**config.mk**
```make
export PLATFORM = asap7
export DESIGN_NAME = pixel_allocator
export DESIGN_NICKNAME = d
export VERILOG_FILES = /design/src/rtl/conv_pkg.sv /design/src/rtl/tap_match.sv /design/src/rtl/pixel_allocator.sv
export SDC_FILE = /design/constraint.sdc
export NUM_CORES = 2
export LEC_CHECK = 0
export BUFFER_PORTS_ARGS = -buffer_cell BUFx4_ASAP7_75t_R
export CAP_MARGIN = 30
export CORE_MARGIN = 2
export CORE_UTILIZATION = 50
export CORNER = BC
export DETAILED_ROUTE_END_ITERATION = 7
export GPL_TIMING_DRIVEN = 1
export HOLD_SLACK_MARGIN = 2.0
export MAX_ROUTING_LAYER = M5
export PLACE_DENSITY = 0.74
export SLEW_MARGIN = 20
export SYNTH_ARGS = -nofsm -noshare
export SYNTH_HDL_FRONTEND = slang
export SYNTH_SLANG_ARGS = --single-unit
```
**constraint.sdc**
```tcl
# times in ps, capacitances in fF
create_clock -name clk -period 1380 [get_ports clk]
set_input_delay 276 -clock clk [delete_from_list [all_inputs] [get_ports clk]]
set_output_delay 276 -clock clk [all_outputs]
set_load 0.5 [all_outputs]
```
**src/rtl/conv_pkg.sv**
```systemverilog
// Shared constants and FSM encoding for the convolution allocator family.
package conv_pkg;
   localparam int PIX_DATA_W = 18;
   localparam int COORD_W    = 8;
   localparam int RADIUS_MAX = 2;
   localparam int ACC_W_DEF  = 48;

   typedef enum logic [1:0] {
      IDLE  = 2'd0,
      ARMED = 2'd1,
      DRAIN = 2'd2,
      HOLD  = 2'd3
   } state_t;
endpackage

```
**src/rtl/tap_match.sv**
```systemverilog
// Combinational filter-window hit detection and weight tap address generation.
module tap_match
   import conv_pkg::*;
#(
   parameter int WADDR_W = 14
) (
   input  logic               en,
   input  logic [COORD_W-1:0] x,
   input  logic [COORD_W-1:0] y,
   input  logic [COORD_W-1:0] cx,
   input  logic [COORD_W-1:0] cy,
   input  logic [1:0]         r,
   input  logic [WADDR_W-1:0] z,
   output logic               hit,
   output logic               last,
   output logic [WADDR_W-1:0] addr
);
   logic [COORD_W:0]   w_r9, w_adx, w_ady, w_dx, w_dy, w_two_r;
   logic [WADDR_W-1:0] w_k;

   assign w_r9    = {{(COORD_W-1){1'b0}}, r};
   assign w_two_r = {{(COORD_W-2){1'b0}}, r, 1'b0};

   // 9-bit magnitudes so a window near 0 or 255 never wraps to the far edge
   assign w_adx = (x >= cx) ? {1'b0, x} - {1'b0, cx} : {1'b0, cx} - {1'b0, x};
   assign w_ady = (y >= cy) ? {1'b0, y} - {1'b0, cy} : {1'b0, cy} - {1'b0, y};
   assign hit   = en & (w_adx <= w_r9) & (w_ady <= w_r9);

   assign w_dx = {1'b0, x} - {1'b0, cx} + w_r9;
   assign w_dy = {1'b0, y} - {1'b0, cy} + w_r9;
   assign w_k  = WADDR_W'({r, 1'b1});

   assign last = hit & (w_dx == w_two_r) & (w_dy == w_two_r);
   assign addr = z * w_k * w_k + WADDR_W'(w_dy) * w_k + WADDR_W'(w_dx);
endmodule

```
**src/rtl/pixel_allocator.sv**
```systemverilog
// Window-filtered MAC consumer of the pixel broadcast stream with valid/ready result.
// Optional PIXEL_ALLOCATOR_SATURATE_EN: saturating accumulate, DATA_W result clamp, sat_flag.
module pixel_allocator
   import conv_pkg::*;
#(
   parameter int DATA_W  = PIX_DATA_W,
   parameter int ACC_W   = ACC_W_DEF,
   parameter int WADDR_W = 14
) (
   input  logic               clk,
   input  logic               rst,
   input  logic               arm,
   input  logic [7:0]         center_x,
   input  logic [7:0]         center_y,
   input  logic [1:0]         radius,
   input  logic               issue_en,
   input  logic [7:0]         issue_x,
   input  logic [7:0]         issue_y,
   input  logic [DATA_W-1:0]  issue_data,
   input  logic               issue_round,
   output logic [WADDR_W-1:0] weight_addr,
   input  logic [DATA_W-1:0]  weight_data,
   output logic               block_req,
   output logic [ACC_W-1:0]   result,
   output logic               result_valid,
   input  logic               result_ready,
`ifdef PIXEL_ALLOCATOR_SATURATE_EN
   output logic               sat_flag,
`endif
   output logic               busy
);
   state_t               r_state;
   logic [7:0]           r_cx, r_cy;
   logic [1:0]           r_r;
   logic [WADDR_W-1:0]   r_z;
   logic [ACC_W-1:0]     r_acc;
   logic                 r_s1_hit;
   logic [2*DATA_W-1:0]  r_s1_prod;
   logic                 r_drain;

   logic                 w_tm_hit, w_last, w_hit, w_arm_go;
   logic [2*DATA_W-1:0]  w_prod;
   logic [ACC_W-1:0]     w_prod_ext, w_sum, w_acc_nxt, w_final;

   tap_match #(.WADDR_W(WADDR_W)) u_tap (
      .en   (issue_en),
      .x    (issue_x),
      .y    (issue_y),
      .cx   (r_cx),
      .cy   (r_cy),
      .r    (r_r),
      .z    (r_z),
      .hit  (w_tm_hit),
      .last (w_last),
      .addr (weight_addr)
   );

   assign w_hit      = w_tm_hit & (r_state == ARMED);
   assign w_arm_go   = arm & (r_state == IDLE);
   assign w_prod     = $signed(issue_data) * $signed(weight_data);
   assign w_prod_ext = {{(ACC_W-2*DATA_W){r_s1_prod[2*DATA_W-1]}}, r_s1_prod};
   assign w_sum      = r_acc + w_prod_ext;

`ifdef PIXEL_ALLOCATOR_SATURATE_EN
   localparam logic signed [ACC_W-1:0] L_DMAX = ACC_W'((64'sd1 <<< (DATA_W-1)) - 64'sd1);
   localparam logic signed [ACC_W-1:0] L_DMIN = -L_DMAX - 1;
   logic r_acc_sat, w_ovf, w_clamp_hi, w_clamp_lo;

   assign w_ovf      = (r_acc[ACC_W-1] == w_prod_ext[ACC_W-1]) & (w_sum[ACC_W-1] != r_acc[ACC_W-1]);
   assign w_acc_nxt  = !w_ovf ? w_sum :
                       r_acc[ACC_W-1] ? {1'b1, {(ACC_W-1){1'b0}}} : {1'b0, {(ACC_W-1){1'b1}}};
   assign w_clamp_hi = $signed(r_acc) > L_DMAX;
   assign w_clamp_lo = $signed(r_acc) < L_DMIN;
   assign w_final    = w_clamp_hi ? L_DMAX : w_clamp_lo ? L_DMIN : r_acc;
`else
   assign w_acc_nxt  = w_sum;
   assign w_final    = r_acc;
`endif

   // S1 registers hit/product, S2 folds it into the accumulator
   always_ff @(posedge clk or posedge rst) begin
      if (rst) begin
         r_s1_hit  <= 1'b0;
         r_s1_prod <= '0;
         r_acc     <= '0;
         r_z       <= '0;
`ifdef PIXEL_ALLOCATOR_SATURATE_EN
         r_acc_sat <= 1'b0;
`endif
      end else begin
         r_s1_hit  <= w_hit;
         r_s1_prod <= w_prod;
         if (w_arm_go) begin
            r_acc <= '0;
            r_z   <= '0;
`ifdef PIXEL_ALLOCATOR_SATURATE_EN
            r_acc_sat <= 1'b0;
`endif
         end else begin
            if (r_s1_hit) begin
               r_acc <= w_acc_nxt;
`ifdef PIXEL_ALLOCATOR_SATURATE_EN
               if (w_ovf) r_acc_sat <= 1'b1;
`endif
            end
            if (w_hit && w_last) r_z <= r_z + 1'b1;
         end
      end
   end

   always_ff @(posedge clk or posedge rst) begin
      if (rst) begin
         r_state      <= IDLE;
         r_cx         <= '0;
         r_cy         <= '0;
         r_r          <= '0;
         r_drain      <= 1'b0;
         result       <= '0;
         result_valid <= 1'b0;
         block_req    <= 1'b0;
         busy         <= 1'b0;
`ifdef PIXEL_ALLOCATOR_SATURATE_EN
         sat_flag     <= 1'b0;
`endif
      end else begin
         case (r_state)
            IDLE: if (arm) begin
               r_cx    <= center_x;
               r_cy    <= center_y;
               r_r     <= (radius > 2'(RADIUS_MAX)) ? 2'(RADIUS_MAX) : radius;
               r_state <= ARMED;
               busy    <= 1'b1;
`ifdef PIXEL_ALLOCATOR_SATURATE_EN
               sat_flag <= 1'b0;
`endif
            end
            ARMED: if (issue_round) begin
               r_state <= DRAIN;
               r_drain <= 1'b0;
            end
            DRAIN: begin
               r_drain <= 1'b1;
               if (r_drain) begin
                  r_state      <= HOLD;
                  result       <= w_final;
                  result_valid <= 1'b1;
                  block_req    <= 1'b1;
`ifdef PIXEL_ALLOCATOR_SATURATE_EN
                  sat_flag     <= r_acc_sat | w_clamp_hi | w_clamp_lo;
`endif
               end
            end
            HOLD: if (result_ready) begin
               r_state      <= IDLE;
               result_valid <= 1'b0;
               block_req    <= 1'b0;
               busy         <= 1'b0;
            end
            default: r_state <= IDLE;
         endcase
      end
   end
endmodule

```
==> run_results.csv <==
group,metric,value,unit
clock_network,clkTransAtPathRegs,13,ps
worst_setup_path,r2r_slack,804,ps
synthesis,synthAdderAreaFrac,24.1,%
routing,totalWireLength,6670,um
routing,num_vias,23600,
routing,first_pass_iters,4,
placed_design,gp_congestion,0.646,
worst_setup_path,start_kind,"input port",
clock_network,cts_hold_buf,0,
clock_network,tritoncts,"built",
floorplan,die_width,31.3,um
worst_setup_path,max_stage_delay,67,ps
sta,drv_slew,0,
synthesis,yosysWarnings,1,
floorplan,row_count,100,
cells_and_area,regArea,64.4,um^2
clock_network,h-tree-depth,4,
synthesis,synth_ff_type,"DFFASRHQNx1",
sta,worst_pin_slew,175,ps
routing,remaining_drc_errors,0,
floorplan,start_util,50.7,%
cells_and_area,n_antenna_cell,0,
grt,grt_max_degree,116,
sta,whs,49.1,ps
grt,grt_pass1_vias,22800,
worst_setup_path,worstSetupPathType,"in2out",
sta,setup-tns-final,0,ps
worst_setup_path,critPathRequiredTime,1104,ps
sta,final-setup-viol-count,0,
routing,vias_per_cell,6.70,
sta,skew,7.07,ps
synthesis,synth_cell_types,46,
sta,rsz0062_at_grt,"false",
grt,grt_usage,11.1,%
clock_network,cts_buffers,17,
sta,period_minus_slack,1334,ps
synthesis,netlist_instances,3087,
synthesis,synth_xor_xnor_area_share,15.9,%
placed_design,hpwl,5510,um
cells_and_area,fillers,3940,
routing,wl_m2,2380,um
worst_setup_path,cp_max_fo,6,
floorplan,core,736,um^2
clock_network,numClockSinks,170,
synthesis,synthArstFlopShare,100,%
cells_and_area,area_growth_syn_to_layout,7.43,%
routing,postRouteAntennaNets,0,
worst_setup_path,crit_slowest_cell,"FAx1",
cells_and_area,multi_input_area,268,um^2
placed_design,io_buffers,140,
sta,period_share,96.7,%
clock_network,clk_latency,64,ps
synthesis,synth_comb_area_leader,"adder cells",
grt,grt_overflow,0,
job,maxCapViolCount,0,
floorplan,io_pins,141,
synthesis,syn-cell-area,373,um^2
floorplan,die_y,31.3,um
sta,hold_viol,0,
synthesis,yosysSeqAreaShare,17.3,%
worst_hold_path,min_path_type,"reg2reg",
routing,drt_iter0_drc,565,
cells_and_area,final_nets,3695,
routing,wl_m3,3570,um
clock_network,clockBufferDepth,2,
synthesis,syn_area_per_cell,0.121,um^2
worst_setup_path,setup.worst_path.end_class,"output port",
synthesis,synth_compound_area_share,9.29,%
routing,wl_m4,615,um
worst_setup_path,arrival,1058,ps
sta,fmax,749,MHz
clock_network,cts.repair.resized,0,
clock_network,cts_root_buf,"BUFx8",
routing,wl_per_cell,1.89,um
synthesis,ys_seq_elements,170,
worst_setup_path,cp_common_cell,"INVx1",
floorplan,die-area,981,um^2
grt,grt_pass1_wl,11200,um
sta,slew_headroom,45.4,%
synthesis,synthSimpleGateAreaFrac,22.4,%
cells_and_area,drive_gt1_share,40.6,%
run_status,status,"completed",
-- state kept, by name, indices dropped and copies added (netlist names) --
| name | count |
|---|---|
| r_state | 2 |
| r_drain | 1 |
| r_s1_prod | 36 |
| r_cy | 8 |
| busy | 1 |
| r_s1_hit | 1 |
| r_z | 14 |
| r_r | 2 |
| r_acc | 48 |
| result_valid | 1 |
| result | 48 |
| r_cx | 8 |
-- Yosys cell counts, drive strengths merged (2+ instances only) --
cell       number  area share [%]
NAND3           9            0.39
AOI211          2           0.094
AO31            4            0.25
OA21          135             3.7
OA31            3            0.18
AND5            9            0.33
AOI21          11            0.34
OR2            95             2.2
AO33            2           0.078
AO221           7            0.27
OA22            7            0.27
MAJ           127             4.5
XOR2          129             5.5
OA211          25            0.78
OR5             4            0.12
AND4           19            0.52
OR4            15            0.41
FA            360              20
XNOR2         242              10
AND2          366             8.6
AND3           71             1.7
NOR2          120             2.8
OAI21          45             1.4
INV           652             7.6
NOR3            5            0.21
BUF           167             3.3
AO32            4            0.12
OAI22           2           0.078
DFFASRHQN     170              17
AO22            8            0.28
AO21           54             1.3
OR3            64             1.5
NAND2         150             3.5
-- cells in the final DEF (no fill, tap or decap), types with 3 or more instances in the layout --
master        instances
AO221x1               7
AND4x1               19
OA31x2                3
OR5x1                 4
BUFx4               140
AO31x2                4
CKINVDCx8             3
NOR2x1              119
AND2x4                3
OAI21x1              45
OR2x2                95
MAJx2               127
CKINVDCx6p67          4
NAND2x1             149
OR3x1                63
OA22x2                7
AND5x1                8
INVx5                 3
FAx1                360
BUFx3                 8
NAND3x1               9
OR4x1                15
XNOR2x2             241
AND3x1               68
AO22x1                8
BUFx16f              18
DFFASRHQNx1         170
INVx1               651
AO32x1                4
TIEHIx1             170
AO21x1               54
AND2x2              363
NOR3x1                5
OA211x2              25
OA21x2              135
AOI21x1              11
XOR2x2              128
-- final timing paths --
path	start	to	depth (start not counted)
setup / recovery	issue_y[0]	weight_addr[13]	35
hold / removal	result[10]	result[10]	2
setup reg to reg	r_acc[0]	r_acc[41]	25
hold reg to reg	result[10]	result[10]	2
max in group asynchronous	rst	r_acc[47]	4
min in group asynchronous	rst	r_cx[3]	2
-- layout make-up --
type / instances / area share [%]
multi-input cells: 2097 / 66.8
flip-flops and latches: 170 / 16.1
inverters: 652 / 7.12
repair buffers: 151 / 3.93
tie cells: 170 / 1.85
well taps: 251 / 1.82
clock buffers: 18 / 1.37
clock inverters: 14 / 1.00
-- kinds of logic (layout without fill, tap and decap cells) --
group	count (synthesis)	after routing
AND/OR/NAND/NOR	927	927
flip-flops	170	170
AO/OA/AOI/OAI	312	312
adder cells (fa/ha/maj)	487	487
XOR/XNOR	371	371
buffers and inverters	819	835
other	1	170
-- what timing repair did --
item                                   in CTS  in global routing
setup endpoints to repair                   0                  1
setup buffers                               0                  2
endpoints found under the hold margin       0                  0
-- per-layer routing --
layer | GRT usage [%] | share of wire, %
M2 | 19.4 | 36
M3 | 18.7 | 54
M4 | 1.82 | 9.2
M5 | 1.17 | 1.6
M6 | - | 0
M7 | - | 0
-- critical path, delay by kind of cell --
family	cells	cell delay (ps)
XOR/XNOR	2	45
AND/OR/NAND/NOR	2	38
AO/OA/AOI/OAI	6	122
adder cells (fa/ha/maj)	12	369
buffers and inverters	13	203
-- metrics by stage --
stage | worst slack [ps] | std cells | utilization [%] | cell area, um^2
final | 45.7 | 3523 | 54.5 | 401
after global routing | 12.4 | 3523 | 54.5 | 401
after CTS | 27.5 | 3520 | 54.4 | 401
after detailed placement | 30.0 | 3488 | 53.1 | 391
after global placement | 38.4 | 3487 | 53.1 | 391
after floorplan | 128 | 3256 | - | 381
Power is not shown: default switching activity piles up to over one toggle a cycle in this logic, so the estimate is an artifact.
